Note: the PDK is modified. The flow below ran on IHP SG13G2 with a modified .lib file, in which the cells' delays, pin capacitances and power were randomly rescaled. The results are therefore not those of the original IHP SG13G2. The other PDK files (.lef, .gds, wire RC) are unchanged.

### src/rtl/mod_updown_counter_if.sv
// Handshake-free control/status bundle for mod_updown_counter.
// master drives control and observes status; slave is the counter.
interface mod_updown_counter_if #(
  parameter int WIDTH = 4
);
  logic             en;
  logic             up;
  logic             load;
  logic [WIDTH-1:0] load_val;
  logic [WIDTH-1:0] count;
  logic             tc;
  logic             wrap;

  modport master (
    output en,
    output up,
    output load,
    output load_val,
    input  count,
    input  tc,
    input  wrap
  );

  modport slave (
    input  en,
    input  up,
    input  load,
    input  load_val,
    output count,
    output tc,
    output wrap
  );
endinterface

### src/rtl/mod_updown_counter.sv
// Synchronous modulo-N up/down counter with load, tc and wrap flags.
// Define MOD_UPDOWN_COUNTER_SAT_EN for saturating instead of wrapping.
module mod_updown_counter #(
  parameter int              WIDTH   = 4,
  parameter longint unsigned MODULUS = 16
) (
  input  logic                    clk,
  input  logic                    rst,
  mod_updown_counter_if.slave     bus
);

  localparam longint unsigned MAXMOD =
    64'd1 << WIDTH;

  if (WIDTH < 1 || WIDTH > 32) begin : g_bad_width
    $error("mod_updown_counter: WIDTH out of range");
  end

  if (MODULUS < 2 || MODULUS > MAXMOD) begin : g_bad_mod
    $error("mod_updown_counter: MODULUS out of range");
  end

  // Largest legal count; always fits in WIDTH bits.
  localparam logic [WIDTH-1:0] LAST =
    WIDTH'(MODULUS - 64'd1);
  localparam logic [WIDTH-1:0] ONE = WIDTH'(1);

  logic [WIDTH-1:0] r_count;
  logic             r_wrap;

  logic             w_at_last;
  logic             w_at_zero;
  logic [WIDTH-1:0] w_inc;
  logic [WIDTH-1:0] w_dec;
  logic [WIDTH-1:0] w_ld;
  logic [WIDTH-1:0] w_cnt_nxt;
  logic             w_wrap_nxt;
  logic             w_tc;

  assign w_at_last = (r_count == LAST);
  assign w_at_zero = (r_count == '0);

  // Out-of-range load values clamp to the top of the range.
  assign w_ld = (bus.load_val > LAST) ? LAST
                                      : bus.load_val;

`ifdef MOD_UPDOWN_COUNTER_SAT_EN
  assign w_inc = w_at_last ? LAST : r_count + ONE;
  assign w_dec = w_at_zero ? '0   : r_count - ONE;
`else
  assign w_inc = w_at_last ? '0   : r_count + ONE;
  assign w_dec = w_at_zero ? LAST : r_count - ONE;
`endif

  // Next count/wrap: load beats enable, enable picks direction.
  always_comb begin
    w_cnt_nxt  = r_count;
    w_wrap_nxt = 1'b0;
    if (bus.load) begin
      w_cnt_nxt = w_ld;
    end else if (bus.en) begin
      if (bus.up) begin
        w_cnt_nxt  = w_inc;
        w_wrap_nxt = w_at_last;
      end else begin
        w_cnt_nxt  = w_dec;
        w_wrap_nxt = w_at_zero;
      end
    end
  end

  // Count and wrap registers, cleared asynchronously.
  always_ff @(posedge clk or posedge rst) begin
    if (rst) begin
      r_count <= '0;
      r_wrap  <= 1'b0;
    end else begin
      r_count <= w_cnt_nxt;
      r_wrap  <= w_wrap_nxt;
    end
  end

  // Terminal count flags the edge that will wrap, for cascading.
  assign w_tc = bus.en & ~bus.load &
                (bus.up ? w_at_last : w_at_zero);

  assign bus.count = r_count;
  assign bus.wrap  = r_wrap;
  assign bus.tc    = w_tc;

endmodule
### src/flat_wrapper.sv
// flat-port wrapper written by rule: the top's interface ports become plain ports
module mod_updown_counter_flat 
#(
  parameter int              WIDTH   = 4,
  parameter longint unsigned MODULUS = 16
)
  (clk, rst, bus_en, bus_up, bus_load, bus_load_val, bus_count, bus_tc, bus_wrap);
  mod_updown_counter_if #(.WIDTH(WIDTH)) bus_i ();
  input  logic clk;
  input  logic rst;
  input wire logic [$bits(bus_i.en)-1:0] bus_en;
  input wire logic [$bits(bus_i.up)-1:0] bus_up;
  input wire logic [$bits(bus_i.load)-1:0] bus_load;
  input wire logic [$bits(bus_i.load_val)-1:0] bus_load_val;
  output wire logic [$bits(bus_i.count)-1:0] bus_count;
  output wire logic [$bits(bus_i.tc)-1:0] bus_tc;
  output wire logic [$bits(bus_i.wrap)-1:0] bus_wrap;
  assign bus_i.en = bus_en;
  assign bus_i.up = bus_up;
  assign bus_i.load = bus_load;
  assign bus_i.load_val = bus_load_val;
  assign bus_count = bus_i.count;
  assign bus_tc = bus_i.tc;
  assign bus_wrap = bus_i.wrap;
  mod_updown_counter #(.WIDTH(WIDTH), .MODULUS(MODULUS)) u_core (.clk(clk), .rst(rst), .bus(bus_i));
endmodule
### config.mk
export PLATFORM = ihp-sg13g2
export DESIGN_NAME = mod_updown_counter_flat
export DESIGN_NICKNAME = d
export VERILOG_FILES = /design/src/rtl/mod_updown_counter_if.sv /design/src/rtl/mod_updown_counter.sv /design/src/flat_wrapper.sv
export SDC_FILE = /design/constraint.sdc
export NUM_CORES = 1
export LEC_CHECK = 0
export ABC_AREA = 1
export BUFFER_PORTS_ARGS = -buffer_cell sg13g2_buf_2
export CAP_MARGIN = 10
export CORE_AREA = 18 18 81 84
export DETAILED_ROUTE_END_ITERATION = 10
export DIE_AREA = 0 0 99 102
export GPL_ROUTABILITY_DRIVEN = 0
export LIB_FILES = /design/modified/sg13g2_stdcell_typ_1p20V_25C.lib
export RECOVER_POWER = 50
export REMOVE_ABC_BUFFERS = 1
export SKIP_CTS_REPAIR_TIMING = 1
export SLEW_MARGIN = 20
export SYNTH_ARGS = -nofsm -noshare
export SYNTH_HDL_FRONTEND = slang
export SYNTH_SLANG_ARGS = --single-unit
### constraint.sdc
create_clock -name clk -period 0.8 [get_ports clk]
set_clock_uncertainty 0.05 [all_clocks]
set_input_delay 0.16 -clock clk [delete_from_list [all_inputs] [get_ports clk]]
set_output_delay 0.16 -clock clk [all_outputs]
set_load 0.01 [all_outputs]
### ihp-sg13g2_excerpts/config.mk
# Some lines of ihp-sg13g2/config.mk
# A value set with ?= is a default, which the design's own settings replace.
export DONT_USE_CELLS += \
sg13g2_lgcp_1 \
sg13g2_sighold \
sg13g2_slgcp_1 \
sg13g2_dfrbp_2
export IO_PLACER_V ?= Metal2
export IO_PLACER_H ?= Metal3
export MIN_ROUTING_LAYER    ?= Metal2
export MAX_ROUTING_LAYER    ?= Metal5
### ihp-sg13g2_excerpts/tech.lef
# Some lines of ihp-sg13g2/lef/sg13g2_tech.lef
LAYER Metal1
  TYPE ROUTING ;
  DIRECTION HORIZONTAL ;
  PITCH 0.42 ;
  WIDTH 0.16 ;
END Metal1
LAYER Metal2
  TYPE ROUTING ;
  DIRECTION VERTICAL ;
  PITCH 0.48 ;
  WIDTH 0.20 ;
END Metal2
LAYER Metal3
  TYPE ROUTING ;
  DIRECTION HORIZONTAL ;
  PITCH 0.42 ;
  WIDTH 0.20 ;
END Metal3
LAYER Metal4
  TYPE ROUTING ;
  DIRECTION VERTICAL ;
  PITCH 0.48 ;
  WIDTH 0.20 ;
END Metal4
LAYER Metal5
  TYPE ROUTING ;
  DIRECTION HORIZONTAL ;
  PITCH 0.42 ;
  WIDTH 0.20 ;
END Metal5
# Some lines of ihp-sg13g2/lef/sg13g2_stdcell.lef
SITE CoreSite
  CLASS CORE ;
  SIZE 0.48 BY 3.78 ;
END CoreSite
### ihp-sg13g2_excerpts/setRC.tcl
# Some lines of ihp-sg13g2/setRC.tcl
# Resistance in kohm and capacitance in pF, per um of wire. Final timing uses extracted values instead.
set_layer_rc -layer Metal2 -resistance 2.53519E-03 -capacitance 1.69121E-04
set_layer_rc -layer Metal3 -resistance 1.54329E-03 -capacitance 1.82832E-04
set_layer_rc -layer Metal4 -resistance 6.31424E-04 -capacitance 1.66454E-04
set_layer_rc -layer Metal5 -resistance 6.84051E-04 -capacitance 8.57431E-05
set_wire_rc -signal -resistance 2.07259E-03 -capacitance 1.73072E-04
set_wire_rc -clock -resistance 2.48603E-03 -capacitance 1.44812E-04
### ihp-sg13g2_excerpts/modified/cells.lib
/* Modified .lib (not the original IHP SG13G2 values) */
/* Excerpt of the modified library that the flow read. It holds, for a selection of cell families,
   the type with the most instances after synthesis of the first run. It also covers part of the
   worst setup path after layout of the first run. Some of that path's arcs have their delay table,
   with only the index points near the path's slews and loads. The other tables are samples, cut to
   their first index points. Other cells, attributes and tables are omitted. */
/* /design/modified/sg13g2_stdcell_typ_1p20V_25C.lib (modified) */
library (sg13g2_stdcell_typ_1p20V_25C) {
  delay_model : table_lookup;
  capacitive_load_unit (1,pf);
  leakage_power_unit : "1pW";
  time_unit : "1ns";
  voltage_unit : "1V";
  nom_voltage : 1.2;
  power_lut_template (POWER_7x7ds1) {
    variable_1 : input_transition_time;
    variable_2 : total_output_net_capacitance;
  }
  lu_table_template (TIMING_DELAY_7x7ds1) {
    variable_1 : input_net_transition;
    variable_2 : total_output_net_capacitance;
  }
  power_lut_template (passive_POWER_7x1ds1) {
    variable_1 : input_transition_time;
  }
  cell (sg13g2_a22oi_1) {
    area : 10.8486;
    cell_leakage_power : 129.144;
    pin (Y) {
      direction : "output";
      function : "!((A1*A2)+(B1*B2))";
      max_capacitance : 0.3;
      timing () {
        related_pin : "A1";
        timing_sense : negative_unate;
        timing_type : combinational;
        cell_rise (TIMING_DELAY_7x7ds1) {
          index_1 ("0.0186, 0.0966");
          index_2 ("0.001, 0.0234, 0.039");
          values ( \
            "0.0400157, 0.137307, 0.204048", \
            "0.0607007, 0.161953, 0.228971" \
          );
        }
      }
      internal_power () {
        related_pin : "B2";
        rise_power (POWER_7x7ds1) {
          index_1 ("0.0186, 0.0966, 0.174");
          index_2 ("0.001, 0.0234, 0.039");
          values ( \
            "0.00216907, 0.00237389, 0.002364", \
            "0.0019471, 0.00218435, 0.00223499", \
            "0.00199103, 0.00216808, 0.00216093" \
          );
        }
      }
    }
    pin (A1) {
      direction : "input";
      capacitance : 0.00291739;
      rise_capacitance : 0.00289574;
      fall_capacitance : 0.00293905;
    }
    pin (A2) {
      direction : "input";
      capacitance : 0.00290995;
      rise_capacitance : 0.00295824;
      fall_capacitance : 0.00286167;
    }
    pin (B1) {
      direction : "input";
      capacitance : 0.0028556;
      rise_capacitance : 0.00298455;
      fall_capacitance : 0.00272666;
    }
    pin (B2) {
      direction : "input";
      capacitance : 0.00283447;
      rise_capacitance : 0.00289406;
      fall_capacitance : 0.00277488;
    }
  }
  cell (sg13g2_buf_2) {
    area : 9.072;
    pin (X) {
      direction : "output";
      function : "A";
      max_capacitance : 0.6;
      timing () {
        related_pin : "A";
        timing_sense : positive_unate;
        timing_type : combinational;
        cell_rise (TIMING_DELAY_7x7ds1) {
          index_1 ("0.0186, 0.0966");
          index_2 ("0.001, 0.0468");
          values ( \
            "0.0431726, 0.0971755", \
            "0.0720015, 0.126837" \
          );
        }
      }
    }
    pin (A) {
      direction : "input";
      capacitance : 0.00256687;
      rise_capacitance : 0.00260974;
      fall_capacitance : 0.00252401;
    }
  }
  cell (sg13g2_dfrbpq_1) {
    area : 48.9888;
    cell_leakage_power : 551.357;
    pin (Q) {
      direction : "output";
      function : "IQ";
      max_capacitance : 0.3;
    }
    pin (CLK) {
      direction : "input";
      capacitance : 0.00274198;
      rise_capacitance : 0.00293966;
      fall_capacitance : 0.00251136;
      internal_power () {
        rise_power (passive_POWER_7x1ds1) {
          index_1 ("0.0186, 0.0966");
          values ( \
            "0.00740136, 0.00714254" \
          );
        }
      }
    }
    pin (D) {
      direction : "input";
      capacitance : 0.00140542;
      rise_capacitance : 0.00139543;
      fall_capacitance : 0.00141542;
    }
    pin (RESET_B) {
      direction : "input";
      capacitance : 0.00503579;
      rise_capacitance : 0.00504562;
      fall_capacitance : 0.0050276;
    }
    ff (IQ,IQN) {
      clear : "RESET_B'";
      clocked_on : "CLK";
      next_state : "D";
    }
  }
  cell (sg13g2_dfrbpq_2) {
    area : 50.8032;
    pin (Q) {
      direction : "output";
      function : "IQ";
      max_capacitance : 0.6;
      timing () {
        related_pin : "CLK";
        timing_sense : non_unate;
        timing_type : rising_edge;
        cell_rise (TIMING_DELAY_7x7ds1) {
          index_1 ("0.0186, 0.0966");
          index_2 ("0.001, 0.0468");
          values ( \
            "0.112211, 0.160294", \
            "0.137369, 0.185446" \
          );
        }
      }
    }
    pin (CLK) {
      direction : "input";
      capacitance : 0.00275127;
      rise_capacitance : 0.00294928;
      fall_capacitance : 0.00252025;
    }
    pin (D) {
      direction : "input";
      capacitance : 0.00140905;
      rise_capacitance : 0.0013992;
      fall_capacitance : 0.00141891;
    }
    pin (RESET_B) {
      direction : "input";
      capacitance : 0.00507941;
      rise_capacitance : 0.00508967;
      fall_capacitance : 0.00507087;
    }
    ff (IQ,IQN) {
      clear : "RESET_B'";
      clocked_on : "CLK";
      next_state : "D";
    }
  }
  cell (sg13g2_inv_1) {
    area : 5.4432;
    cell_leakage_power : 51.0326;
    pin (Y) {
      direction : "output";
      function : "!(A)";
      max_capacitance : 0.3;
      timing () {
        related_pin : "A";
        timing_sense : negative_unate;
        timing_type : combinational;
        cell_rise (TIMING_DELAY_7x7ds1) {
          index_1 ("0.0186, 0.0966");
          index_2 ("0.001, 0.0234");
          values ( \
            "0.0154235, 0.0636727", \
            "0.0298751, 0.0955342" \
          );
        }
      }
    }
    pin (A) {
      direction : "input";
      capacitance : 0.00286745;
      rise_capacitance : 0.0029192;
      fall_capacitance : 0.00281571;
    }
  }
  cell (sg13g2_nand2_2) {
    area : 10.8864;
    cell_leakage_power : 150.959;
    pin (Y) {
      direction : "output";
      function : "!(A*B)";
      max_capacitance : 0.6;
      timing () {
        related_pin : "A";
        timing_sense : negative_unate;
        timing_type : combinational;
        cell_fall (TIMING_DELAY_7x7ds1) {
          index_1 ("0.0186, 0.0966");
          index_2 ("0.001, 0.0468, 0.078");
          values ( \
            "0.0244279, 0.113069, 0.171587", \
            "0.0428245, 0.149499, 0.208728" \
          );
        }
      }
    }
    pin (A) {
      direction : "input";
      capacitance : 0.00531204;
      rise_capacitance : 0.00540001;
      fall_capacitance : 0.00522408;
    }
    pin (B) {
      direction : "input";
      capacitance : 0.00542747;
      rise_capacitance : 0.00565469;
      fall_capacitance : 0.00520025;
    }
  }
  cell (sg13g2_nor2_1) {
    area : 7.2576;
    cell_leakage_power : 63.0219;
    pin (Y) {
      direction : "output";
      function : "!(A+B)";
      max_capacitance : 0.3;
      timing () {
        related_pin : "B";
        timing_sense : negative_unate;
        timing_type : combinational;
        cell_fall (TIMING_DELAY_7x7ds1) {
          index_1 ("0.0186, 0.0966, 0.174");
          index_2 ("0.001, 0.0234, 0.039");
          values ( \
            "0.0140408, 0.047194, 0.069255", \
            "0.0276458, 0.0766598, 0.100602", \
            "0.0349079, 0.0986605, 0.12684" \
          );
        }
      }
      internal_power () {
        related_pin : "B";
        rise_power (POWER_7x7ds1) {
          index_1 ("0.0186, 0.0966");
          index_2 ("0.001, 0.0234, 0.039");
          values ( \
            "0.00169615, 0.0020134, 0.00201531", \
            "0.00163281, 0.00182107, 0.00184804" \
          );
        }
      }
    }
    pin (A) {
      direction : "input";
      capacitance : 0.00279743;
      rise_capacitance : 0.00277121;
      fall_capacitance : 0.00282365;
    }
    pin (B) {
      direction : "input";
      capacitance : 0.00268554;
      rise_capacitance : 0.00275335;
      fall_capacitance : 0.00261771;
    }
  }
  cell (sg13g2_nor3_2) {
    area : 16.3296;
    pin (Y) {
      direction : "output";
      function : "!(A+B+C)";
      max_capacitance : 0.6;
      timing () {
        related_pin : "B";
        timing_sense : negative_unate;
        timing_type : combinational;
        cell_rise (TIMING_DELAY_7x7ds1) {
          index_1 ("0.0186, 0.0966");
          index_2 ("0.001, 0.0468");
          values ( \
            "0.0414064, 0.172413", \
            "0.0571159, 0.191032" \
          );
        }
      }
      timing () {
        related_pin : "C";
        timing_sense : negative_unate;
        timing_type : combinational;
        cell_rise (TIMING_DELAY_7x7ds1) {
          index_1 ("0.0186, 0.0966");
          index_2 ("0.001, 0.0468");
          values ( \
            "0.0296307, 0.162257", \
            "0.0444975, 0.181017" \
          );
        }
      }
    }
    pin (A) {
      direction : "input";
      capacitance : 0.00529891;
      rise_capacitance : 0.0052384;
      fall_capacitance : 0.00535943;
    }
    pin (B) {
      direction : "input";
      capacitance : 0.00529166;
      rise_capacitance : 0.00529014;
      fall_capacitance : 0.00529316;
    }
    pin (C) {
      direction : "input";
      capacitance : 0.0051261;
      rise_capacitance : 0.0052837;
      fall_capacitance : 0.0049685;
    }
  }
  cell (sg13g2_o21ai_1) {
    area : 9.072;
    cell_leakage_power : 105.111;
    pin (Y) {
      direction : "output";
      function : "!((A1+A2)*B1)";
      max_capacitance : 0.3;
      timing () {
        related_pin : "A1";
        timing_sense : negative_unate;
        timing_type : combinational;
        cell_rise (TIMING_DELAY_7x7ds1) {
          index_1 ("0.0186, 0.0966");
          index_2 ("0.001, 0.0234, 0.039");
          values ( \
            "0.0521364, 0.174429, 0.258168", \
            "0.0743717, 0.199705, 0.283664" \
          );
        }
      }
    }
    pin (A1) {
      direction : "input";
      capacitance : 0.00306811;
      rise_capacitance : 0.0031524;
      fall_capacitance : 0.00298382;
    }
    pin (A2) {
      direction : "input";
      capacitance : 0.00303995;
      rise_capacitance : 0.00321006;
      fall_capacitance : 0.00286983;
    }
    pin (B1) {
      direction : "input";
      capacitance : 0.00292076;
      rise_capacitance : 0.00300265;
      fall_capacitance : 0.00283887;
    }
  }
}
Results with the modified .lib:
* Yosys cells after proc, flatten, opt, wreduce, memory -nomap -nowiden
Cells that the tools add are included.
** Operators by class
- Equal/unequal tests :: 1
- Multiplexer cells :: 8
- Add/subtract/negate cells :: 2
- Reductions and logical operators :: 2
- Bitwise gates (word level) :: 3
** Operators with widths (number)
- $mux W4 :: 5
- $add A4 B1 Y4 const B :: 1
- $eq A4 B4 Y1 const B :: 1
- $logic_not A4 Y1 :: 1
- $sub A4 B1 Y4 const B :: 1
- $mux W1 :: 3
- $and A1 B1 Y1 :: 2
- $reduce_bool A2 Y1 :: 1
- $not A1 Y1 :: 1
** Word-level totals
- Word-level logic and storage cells :: 18
- Flip-flop bits (word level) :: 5
- Input bits :: 9

* Depth between registers and ports, before layout
Gate-level depths: netlist of the first run.
- Depth in word-level cells :: 5
- Depth in mapped cells :: 8
- Mapped depth without buffers :: 8

* Least setup slack after synthesis of the first run
No wires, ideal clock.
- Path type :: reg2out
- From :: register u_core.r_count[0], in the netlist u_core.bus.count[0]
- To :: output port bus_tc
- Arrival :: 0.421 ns
- Setup slack :: 0.169 ns
- Path buffers :: 0
- Stages on the path, launching flop included :: 5
- Path through :: dfrbpq_1 -> nand2_2 -> nor3_2 -> nor2_1 -> nor3_1
** On the way
- Word-level cells in the longest chain between the ends :: 3
** RTL lines
- from (decl) :: RTL line mod_updown_counter.sv:28 : logic [WIDTH-1:0] r_count;
- from (signal assigned) :: RTL line mod_updown_counter.sv:78 : r_count <= w_cnt_nxt;
- $eq A4 B4 Y1 or $logic_not A4 Y1 (tied branches) :: RTL line mod_updown_counter.sv:40, mod_updown_counter.sv:41
- $mux W1 (*) :: RTL line mod_updown_counter.sv:85 : (bus.up ? w_at_last : w_at_zero);
- $and A1 B1 Y1 (*) :: RTL line mod_updown_counter.sv:84 : assign w_tc = bus.en & ~bus.load &
- to (decl) :: RTL line flat_wrapper.sv:16 : output wire logic [$bits(bus_i.tc)-1:0] bus_tc;
Every way passes the cells marked *; elsewhere a longest branch is shown, timed or not.

* Worst setup path in the final report of the first run
Same ends and word-level chain as after synthesis.

* Use of the excerpt's cells after synthesis of the first run
** Instances and area
- nor2_1 :: number 8, area 58.1 sq um
- inv_1 :: number 7, area 38.1 sq um
- dfrbpq_1 :: number 5, area 244.9 sq um
- a22oi_1 :: number 4, area 43.4 sq um
- nor3_2 :: number 3, area 49.0 sq um
- nand2_2 :: number 1, area 10.9 sq um
- o21ai_1 :: number 1, area 9.1 sq um
- other types (5) :: number 16, area 156.0 sq um
- total :: number 45, area 609.5 sq um

* Worst setup path after layout of the first run, arc by arc
Loads are pin plus wire capacitance. Wire resistance can move a delay away from a plain table lookup.
** Start of the path
- Path type :: reg2out
- Clock arrival at the launching flip-flop :: 0.1042 ns
** Arc by arc
- dfrbpq_2 :: pins CLK -> Q, edges rise -> rise, wire delay to the input 0.0000 ns, input slew 0.0268 ns, fanout 6, output load 0.0318 pF, cell delay 0.1468 ns
- nand2_2 :: pins A -> Y, edges rise -> fall, wire delay to the input 0.0007 ns, input slew 0.0506 ns, fanout 3, output load 0.0127 pF, cell delay 0.0565 ns
- nor3_2 :: pins C -> Y, edges fall -> rise, wire delay to the input 0.0001 ns, input slew 0.0465 ns, fanout 3, output load 0.0116 pF, cell delay 0.0660 ns
- nor2_1 :: pins B -> Y, edges rise -> fall, wire delay to the input 0.0001 ns, input slew 0.0689 ns, fanout 1, output load 0.0064 pF, cell delay 0.0332 ns
- nor3_2 :: pins B -> Y, edges fall -> rise, wire delay to the input 0.0001 ns, input slew 0.0226 ns, fanout 2, output load 0.0065 pF, cell delay 0.0579 ns
- buf_2 :: pins A -> X, edges rise -> rise, wire delay to the input 0.0000 ns, input slew 0.0490 ns, fanout 1, output load 0.0120 pF, cell delay 0.0673 ns
** At the end point
- Arrival :: 0.5331 ns
- Required time :: 0.5900 ns
- Setup slack :: 0.0569 ns

Results with the modified .lib:
==> results.md, run 1 <==
Timing:
- The relative slew slack is 95.5%.
- The final count of hold timing violations is 0.
- The max-fanout violation count is 0.
- The final-report max-slew violation count is 0.
- The final critical delay including setup and external delays is 0.743 ns.
- Of the available clock period, the critical path in the final layout requires 92.9%.
- The tightest hold path in the finished design has a slack of 0.162 ns.
- Setup slack on the critical path of the routed design comes to 0.0569 ns.
- Setup violations remaining at the end of the flow were counted as 0.
- Setup repair after global routing left no endpoint under its margin.
- The summed negative setup slack over all endpoints is 0 ns.
- For the pin with the worst max-slew slack, the measured transition is 0.113 ns.
- The maximum achievable frequency is 1350 MHz.

Clock network:
- TritonCTS built the clock tree.
- The TritonCTS sink count is 5.
- CTS built an H-tree with a depth of 1.
- The master cell of the clock root buffer is buf_2.
- The clock insertion delay at the later pin of the skew report is 0.11 ns.
- The maximum buffer depth of the clock tree is 2.
- After clock tree synthesis, the clock-pin slew on the worst setup and hold paths is 0.03 ns.
- The TritonCTS buffer count is 3.

Final layout:
- Compared with the post-synthesis result, the final layout area differs by 32.4%.
- The fraction of layout cells with a size suffix above 1 is 40.3%.
- The number of antenna diodes in the final layout is 0.
- Summing all multi-input logic gate instances after layout gives 319 um2.
- Across the whole layout, storage elements account for 250 um2.
- The filler-free cell count of the finished design is 67.
- The filler cell count in the final layout is 315.
- The net count reported at finish is 77.
- At the end of the flow the core is filled with cells to 20.1%.

Floorplan:
- Pin placement for this block handled 15 I/O pins.
- The die covers 10,100 um2.
- The number of rows in the core area is 17.
- The flow inserted 0 tap cells.
- The effective utilization at floorplan is 15.2%.
- The floorplan step set the die height to 102 um.
- The core outline area is 4010 um2.
- The floorplan step set the die width to 99 um.

Drt:
- The first detailed-routing pass ran for 4 iterations.
- The average routed wire per standard cell is 22.3 um.
- After detailed routing, the number of vias per cell comes to 5.39.
- The detail route stage leaves a number of antenna-violating nets equal to 0.
- The detailed-routed wire length on Metal4 is 24 um.
- The first routing iteration left 22 violations.
- The detailed-routed wire length on Metal3 is 760 um.
- In the routed design, unresolved DRC markers number 0.
- The final route contains 361 vias.
- The detailed router put a total of 709 um of wire on Metal2.
- The total length of routed wires is 1490 um.

Worst setup path:
- The gate family responsible for the most delay along the worst path is simple AND/OR/NAND/NOR gates.
- The worst setup path is launched from a flip-flop.
- The signal on the critical path passes through nand2_2, nor3_2, nor2_1, nor3_2, buf_2.
- The critical path is of the flip-flop to output port type.
- The data arrival time at the worst-slack endpoint is 0.53 ns.
- The highest net fanout along the worst path is 6.
- The most numerous cell on the critical path is nor3_2.
- STA puts the critical path data required time at 0.59 ns.
- The slowest stage of the critical path belongs to the cell dfrbpq_2.
- The critical path's largest stage delay is 0.15 ns.
- The number of buffer and inverter instances along the worst setup path is 1.
- The worst setup path is captured at an output port.

Synthesis:
- The share of Yosys cell area claimed by the top area cell type is 40.2%.
- The number of distinct library cells after synthesis is 12.
- The part of the Yosys area used for sequential elements is 40.2%.
- After synthesis the cells add up to 610 um2.
- Summed over all instances, the cell type with the most area after synthesis is dfrbpq_1.
- The count of synthesis-stage warnings from yosys is 1.
- After synthesis the netlist holds a flip-flop and latch count of 5.
- The synthesized netlist cell count is 45.
- The average instance area after synthesis is 13.5 um2.
- By area the synthesized netlist is led by dfrbpq_1 40%, nor2_1 9.5%, nor2b_1 8.9%.

Place:
- Before CTS, the worst setup slack after placement is 0.0713 ns.
- The cell count after placement is 59.
- The number of buffer cells added on primary ports is 14.
- Once detailed placement completed, the half-perimeter wirelength came to 1150 um.

Global route:
- The number of global-route vias before repair was 379.
- The total overflow left after global routing is 0.
- For this run, the total global-route usage over all layers was measured as 2.18%.
- The initial antenna violation count is 0.
- The wire length of the first global-routing pass is 2270 um.
- The pin count of the biggest net entering global routing is 8.

Pwr:
- The maximum vdd ir drop is 4.09 mV.
- The cell leakage power is 189 nW.
- The power per standard cell area is 618 nW/um2.

Min path:
- The path class of the tightest hold or removal check is input port to flip-flop.

Outcome:
- The run finished with clean final reports.

Job:
- The tool flagged a number of max-cap violations equal to 0.
tightest hold or removal path: stages:
cell and delay (ns):
buf_2 0.04, a22oi_1 0.04, o21ai_1 0.03
sequential cells by signal, indices dropped and copies added (netlist names):
signal	flops
u_core.bus.wrap	1
u_core.bus.count	4
kinds of logic after synthesis:
group	count (synthesis)	share of synthesized area [%]
DFF	5	40.2
buffers and inverters	9	8.63
AOI/OAI and AO/OA	5	8.61
and+or+nand+nor	26	42.6
stage by stage:
step	power, mW	area (um2)
2_1_floorplan	0.336	610
3_3_place_gp	0.377	737
3_5_place_dp	0.382	737
4_1_cts	0.493	769
5_1_grt	0.541	807
6_report	0.499	807
layout make-up:
cell class | instances | area share, %
multi-input cells | 31 | 39.6
flip-flops and latches | 5 | 31.0
repair buffers | 18 | 18.9
inverters | 9 | 6.52
clock buffers | 3 | 3.37
clock inverters | 1 | 0.674
layout by cell type (no fill, tap or decap):
| master | instances |
|---|---|
| buf_2 | 15 |
| nor2_1 | 8 |
| inv_1 | 8 |
| nor2b_1 | 6 |
| buf_1 | 6 |
| nor3_1 | 5 |
| nor3_2 | 4 |
| a22oi_1 | 4 |
| dfrbpq_2 | 3 |
| inv_2 | 2 |
| dfrbpq_1 | 2 |
| nand2_2 | 1 |
| nor2_2 | 1 |
| nor4_2 | 1 |
| o21ai_1 | 1 |
synth_stat cells, drive strengths merged:
library cell  instances
nor2b                 6
nor2                  9
inv                   9
dfrbpq                5
nor4                  1
nor3                  9
a22oi                 4
o21ai                 1
nand2                 1
where the power goes:
| part | switching, mW | internal, mW |
|---|---|---|
| Combinational | 0.0750 | 0.0457 |
| Sequential | 0.0227 | 0.249 |
| Clock | 0.0647 | 0.0413 |
worst paths after layout:
| kind | from | to | slack [ns] | cells after the start |
|---|---|---|---|---|
| worst max-delay path | u_core.bus.count[0] | bus_tc | 0.06 | 5 |
| worst min-delay path | bus_load_val[0] | u_core.bus.count[0] | 0.16 | 3 |
| worst max register to register | u_core.bus.count[1] | u_core.bus.count[3] | 0.20 | 8 |
| worst min register to register | u_core.bus.count[3] | u_core.bus.wrap | 0.20 | 2 |
| max in group asynchronous | rst | u_core.bus.count[0] | 0.47 | 2 |
| min in group asynchronous | rst | u_core.bus.count[2] | 0.21 | 2 |
metal layers:
layer / GRT usage [%] / up-vias / part of all wire, %
Metal5: 0 / - / 0
Metal4: 0 / 0 / 1.6
Metal2: 4.70 / 162 / 47
Metal3: 4.05 / 4 / 51
Metal1: - / 195 / -
No activity file was read; power rests on OpenSTA's default activity.
==> run 2: changes to the inputs <==
--- a/config.mk
+++ b/config.mk
@@ -9,6 +9,7 @@
 export BUFFER_PORTS_ARGS = -buffer_cell sg13g2_buf_2
 export CAP_MARGIN = 10
 export CORE_AREA = 18 18 81 84
+export CTS_BUF_LIST = sg13g2_buf_16
 export DETAILED_ROUTE_END_ITERATION = 10
 export DIE_AREA = 0 0 99 102
 export GPL_ROUTABILITY_DRIVEN = 0
Results with the modified .lib:
==> run 2 against run 1 <==
Die area did not move. Register-to-register slack barely moved. Clock power increased to 3.8 times the previous value. Fmax grew 1.1%. Via count fell by 5.0%. Highest routed layer unchanged.
==> results.md, run 2 (synthesis gave the netlist of run 1 again) <==
Drt:
- The total length of routed wires is 1400 um.
- The residual antenna-violating net count after detailed routing is 0.
- After detailed routing, the number of remaining DRC violations is 0.
- The iteration-0 DRC count of the detailed router is 19.
- The total vias in the final route is 343.
- Dividing the detail-routed via count by the number of cells gives 5.36.
- After detailed routing, the average wire length per cell comes to 21.8 um.
- The first-pass iteration count of the detailed router is 4.

Pwr:
- The power per standard cell area is 886 nW/um2.
- Across the VDD grid, the largest voltage drop is 4.05 mV.
- The overall power of the completed layout is 791 uW.
- The cell leakage power is 187 nW.

Clock network:
- At the later pin of the worst-skew pair, clock insertion delay measures 0.09 ns.
- In this run the deepest clock path goes through 2 buffers.
- The total number of H-tree levels is 1.
- TritonCTS built the clock tree.
- After clock tree synthesis, the clock-pin slew on the worst setup and hold paths is 0.01 ns.
- The root buffer cell chosen for the clock tree is buf_16.
- Clock tree synthesis found a total of 5 sinks.
- The TritonCTS buffer count is 3.

Final layout:
- The net count reported at finish is 74.
- The layout-stage area growth over the synthesis result is 46.4%.
- Cells with a size suffix above 1 make up 40.6% of the layout.
- The filler-free cell count of the finished design is 64.
- Leaving out fill and tap cells, the most frequent cell in the layout is buf_2.
- The antenna diode count is 0.
- In the layout the commonest cells are 12 x buf_2, 8 x nor2_1, 8 x inv_1, 6 x nor2b_1, 5 x nor3_1.
- The flip-flop count of the largest register after layout is 4.

Global route:
- The overall fraction of global-route tracks in use is 2.15%.
- The pin count of the biggest net entering global routing is 8.
- The number of global-route vias before repair is 378.
- The remaining global-route overflow is 0.
- The first global-routing pass estimated 2250 um of wire.
- The initial antenna violation count came to 0.

Worst setup path:
- In this run the worst path has a maximum fanout of 7.
- The critical path is of the flip-flop to output port type.
- The register-to-register setup slack is 0.20 ns.
- The worst setup path is launched from a flip-flop.
- The most critical setup path has its startpoint at u_core.bus.count[0].
- For the worst flop-to-flop path, the logic depth is 9.
- The end point of the critical path is bus_tc.
- The launching point of the worst reg2reg path is u_core.bus.count[0].
- Data arrives at the worst endpoint at 0.53 ns.
- Data on the critical path is required at its endpoint by 0.59 ns.
- The endpoint identified for the worst register-to-register timing path is u_core.bus.count[3].
- The worst setup path is captured at an output port.

Timing:
- The smallest setup slack after layout is 0.0648 ns.
- Measured against its own limit, the worst slew margin works out to 95.4%.
- Setup repair after global routing left no endpoint under its margin.
- The final-report max-slew violation count is 0.
- The final cycle utilization of the critical path is 91.9%.
- The maximum achievable frequency is 1360 MHz.
- Setup violations remaining at the end of the flow were counted as 0.
- The actual slew at the worst max-slew pin is 0.114 ns.
- The routed design could run at a clock period as short as 0.735 ns.
- The final count of hold timing violations is 0.
- The max-fanout violation count is 0.

Place:
- The worst slack at placement is 0.0713 ns.
- In this run the tool buffered the top-level ports with 14 buffer cells.
- The HPWL after detailed placement is 1150 um.
- The cell count after placement is 59.

Floorplan:
- The design received a total of 0 well taps at floorplan.
- The number of rows in the core area is 17.
- The floorplan step defined a core boundary enclosing 4010 um2.
- The I/O pin count is 15.
- The die covers 10,100 um2.
- The die is 102 um tall.
- The effective utilization at floorplan is 15.2%.
- The die span in x is 99 um.

Outcome:
- The flow ran to the end, and the final reports show no timing, DRC or antenna violations.

Min path:
- The class of the tightest hold or removal check is input port to flip-flop.
- Counting instances, the worst hold path has a depth of 3.

Job:
- The tool flagged a number of max-cap violations equal to 0.
-- run 2: critical path: stages (launching register included) --
cell,delay [ns]
dfrbpq_2,0.15
nand2_2,0.06
nor3_2,0.07
nor2_1,0.03
nor3_2,0.06
buf_2,0.07
-- run 2: worst min-delay path by stage --
stage                     slack (ns)             endpoint                start
after floorplan                 0.18      u_core.bus.wrap  u_core.bus.count[3]
after global placement          0.18      u_core.bus.wrap  u_core.bus.count[3]
after detailed placement        0.18      u_core.bus.wrap  u_core.bus.count[3]
after CTS                       0.18  u_core.bus.count[0]      bus_load_val[0]
after global routing            0.19  u_core.bus.count[0]      bus_load_val[0]
final                           0.18  u_core.bus.count[0]      bus_load_val[0]
-- run 2: stage by stage --
stage / hold slack [ns] / instance area [um2] / TNS (ns) / util (%)
3_3_place_gp: 0.176 / 737 / 0 / 18.4
2_1_floorplan: 0.184 / 610 / 0 / -
3_5_place_dp: 0.178 / 737 / 0 / 18.4
6_report: 0.180 / 893 / 0 / 22.3
4_1_cts: 0.180 / 878 / -0.0158 / 21.9
5_1_grt: 0.185 / 893 / 0 / 22.3
-- run 2: report_power, final --
group	switching, mW	internal [mW]	total, mW
sequential	0.0258	0.249	0.275
combinational	0.0674	0.0433	0.111
clock	0.114	0.291	0.405
-- run 2: routing by layer --
layer   up-vias  share of wire, %  routed length [um]  global-route usage, %
Metal3        5                52                 728                   3.94
Metal4        0              0.79                  11                      0
Metal5        -                 0                   0                      0
Metal2      148                47                 656                   4.70
Metal1      190                 -                   -                      -
-- run 2: area by class of cell --
| type | instances | area, um2 |
|---|---|---|
| clock buffers | 3 | 136 |
| clock inverters | 1 | 5.44 |
| fillers | 304 | 3120 |
| inverters | 9 | 52.6 |
| multi-input cells | 31 | 319 |
| flip-flops and latches | 5 | 249 |
| repair buffers | 15 | 131 |
==> run 3: changes to the inputs <==
--- a/config.mk
+++ b/config.mk
@@ -8,12 +8,15 @@
 export ABC_AREA = 1
 export BUFFER_PORTS_ARGS = -buffer_cell sg13g2_buf_2
 export CAP_MARGIN = 10
+export CELL_PAD_IN_SITES_DETAIL_PLACEMENT = 0
+export CELL_PAD_IN_SITES_GLOBAL_PLACEMENT = 1
 export CORE_AREA = 18 18 81 84
 export CTS_BUF_LIST = sg13g2_buf_16
 export DETAILED_ROUTE_END_ITERATION = 10
 export DIE_AREA = 0 0 99 102
 export GPL_ROUTABILITY_DRIVEN = 0
 export LIB_FILES = /design/modified/sg13g2_stdcell_typ_1p20V_25C.lib
+export PLACE_DENSITY_LB_ADDON = 0.1
 export RECOVER_POWER = 50
 export REMOVE_ABC_BUFFERS = 1
 export SKIP_CTS_REPAIR_TIMING = 1
Results with the modified .lib:
==> run 3 against run 2 <==
Die area unchanged. Global-route usage up 0.23 points. Sequential power about the same. Register-to-register slack better by 0.02 ns. Worst hold slack hardly changed. Power is 0.46% lower. Combinational power hardly changed. Non-clock buffer count grew 3. Cell area is 2.4% higher. Clock power is 1% lower. Core utilization increased by 0.54 points. Critical path depth is the same. Largest cell class unchanged.
==> results.md, run 3 (synthesis gave the netlist of run 1 again) <==
Outcome:
- The flow ran to the end, and the final reports show no timing, DRC or antenna violations.

Timing:
- Setup violations remaining at the end of the flow were counted as 0.
- For the pin with the worst max-slew slack, the measured transition is 0.116 ns.
- Counting I/O delays and the setup requirement, the final critical path takes 0.730 ns.
- The final-report max-slew violation count is 0.
- The maximum achievable frequency is 1370 MHz.
- The final count of hold timing violations was 0.
- The max-fanout violation count is 0.
- Setup repair after global routing left no endpoint under its margin.
- The worst path uses 91.3% of the clock period.
- The relative slew slack is 95.4%.

Floorplan:
- The effective utilization at floorplan is 15.2%.
- The floorplan has 17 rows.
- The die span in x is 99 um.
- The die covers 10,100 um2.
- From bottom edge to top edge, the die measures 102 um.
- The tap cell count is 0.
- The I/O pin count is 15.
- After floorplanning, the core was sized to cover 4010 um2.

Clock network:
- The clock passes through at most 2 buffers.
- In this run the number of H-tree levels came out at 1.
- The master cell of the clock root buffer is buf_16.
- The TritonCTS sink count is 5.
- The TritonCTS buffer count is 3.
- Clock latency on the worst-skew pair, taken at its later pin, is 0.09 ns.
- Clock-pin slew was measured on the worst setup and hold paths at 0.01 ns.
- The clock tree from TritonCTS is built.

Drt:
- For this run, design rule violations remaining after detail routing come to 0.
- For this block, the routed nets add up to 1460 um of wire.
- In this run, the number of DRC markers left after iteration 0 of detailed routing was 13.
- After detailed routing, the average wire length per cell comes to 21.8 um.
- Detailed routing inserted a total of 334 vias.
- The count of nets left with antenna violations once routing finished came out at 0.
- The pre-antenna-repair detailed-routing pass consisted of 2 iterations.
- The per-cell via count in the routed design is 4.99.

Pwr:
- For this design the static power due to leakage is 188 nW.
- The maximum vdd ir drop is 1.59 mV.
- The power per standard cell area is 861 nW/um2.
- Power comes to 787 uW.

Global route:
- The number of global-route vias before repair is 377.
- The initial antenna violation count is 0.
- The overall fraction of global-route tracks in use is 2.38%.
- The first global-routing pass estimated 2430 um of wire.
- Summed over all layers, the global routing overflow is 0.
- Entering global routing, the biggest net connects 7 pins.

Worst setup path:
- The category of the worst setup path capture point is an output port.
- The critical path's slowest cell is dfrbpq_2.
- The highest net fanout along the worst path is 6.
- The critical path's largest stage delay is 0.14 ns.
- The cell that appears most often on the critical path is nor3_2.
- Data on the critical path arrives at its endpoint at 0.52 ns.
- The required time of the critical path is 0.59 ns.
- The category of the critical setup timing path is flip-flop to output port.
- The type of origin of the critical path is a flip-flop.
- Traced cell by cell, the critical path runs through nand2_2, nor3_2, nor2_1, nor3_2, buf_2.

Final layout:
- In the final layout, the share of cells above drive strength 1 is 38.8%.
- The flip-flop count of the largest register after layout is 4.
- The finished layout holds 67 standard cells, fillers aside.
- 0 antenna diodes ended up in the layout.
- The leading cell type in the layout, fill and taps excluded is buf_2.
- The library cells used most frequently in the layout, excluding fill and tap cells, are 12 x buf_2, 8 x nor2_1, 8 x inv_1, 6 x nor2b_1, 6 x buf_1.
- The utilization after layout is 22.8%.
- At the end of the flow, the number of nets in the layout was 77.
- Compared with the post-synthesis result, the final layout area differs by 50.0%.

Place:
- Including well taps, the total number of placed cells is 63.
- The HPWL after detailed placement is 1280 um.
- During placement, the flow inserted port buffers numbering 14.

Job:
- Across the run, the number of max-cap violations was 0.

Min path:
- The class of the tightest hold or removal check is input port to flip-flop.
==> run 3: worst paths after layout <==
kind                       depth (start not counted)                  end  slack (ns)           startpoint
setup / recovery                                   5               bus_tc        0.07  u_core.bus.count[1]
hold / removal                                     3  u_core.bus.count[0]        0.18      bus_load_val[0]
setup reg to reg                                   6  u_core.bus.count[2]        0.22  u_core.bus.count[2]
hold reg to reg                                    2      u_core.bus.wrap        0.19  u_core.bus.count[3]
max in group asynchronous                          2  u_core.bus.count[0]        0.46                  rst
min in group asynchronous                          2  u_core.bus.count[3]        0.23                  rst
==> run 3: per-stage QoR <==
| step | setup WS [ns] | hold WS (ns) | TNS (ns) | area [um2] |
|---|---|---|---|---|
| 6_report | 0.0698 | 0.179 | 0 | 914 |
| 5_1_grt | 0.00432 | 0.189 | 0 | 914 |
| 4_1_cts | -0.0149 | 0.170 | -0.0149 | 907 |
| 3_5_place_dp | 0.0763 | 0.188 | 0 | 766 |
| 3_3_place_gp | 0.0817 | 0.188 | 0 | 766 |
| 2_1_floorplan | 0.169 | 0.184 | 0 | 610 |
==> run 3: area by class of cell <==
cell class	count	area, um2
Clock buffer	3	136
Clock inverter	1	5.44
Fill cell	291	3100
Inverter	9	52.6
Multi-Input combinational cell	31	319
Sequential cell	5	249
Timing Repair Buffer	18	152
==> run 3: routing by layer <==
metal	track usage, %	vias to the layer above	wire [um]	part of all wire (%)
Metal2	5.27	135	731	50
Metal1	-	199	-	-
Metal4	0	0	0	0
Metal5	0	-	0	0
Metal3	4.31	0	728	50
==> run 3: power by group <==
group	switching, mW	internal, mW
combinational	0.0690	0.0446
clock	0.110	0.290
sequential	0.0237	0.249
==> run 3: worst max-delay path, delay by kind of cell, from the launching register on <==
| kind | cells | cell delay (ns) |
|---|---|---|
| simple gates | 4 | 0.22 |
| buf+inv | 1 | 0.07 |
| flops | 1 | 0.14 |
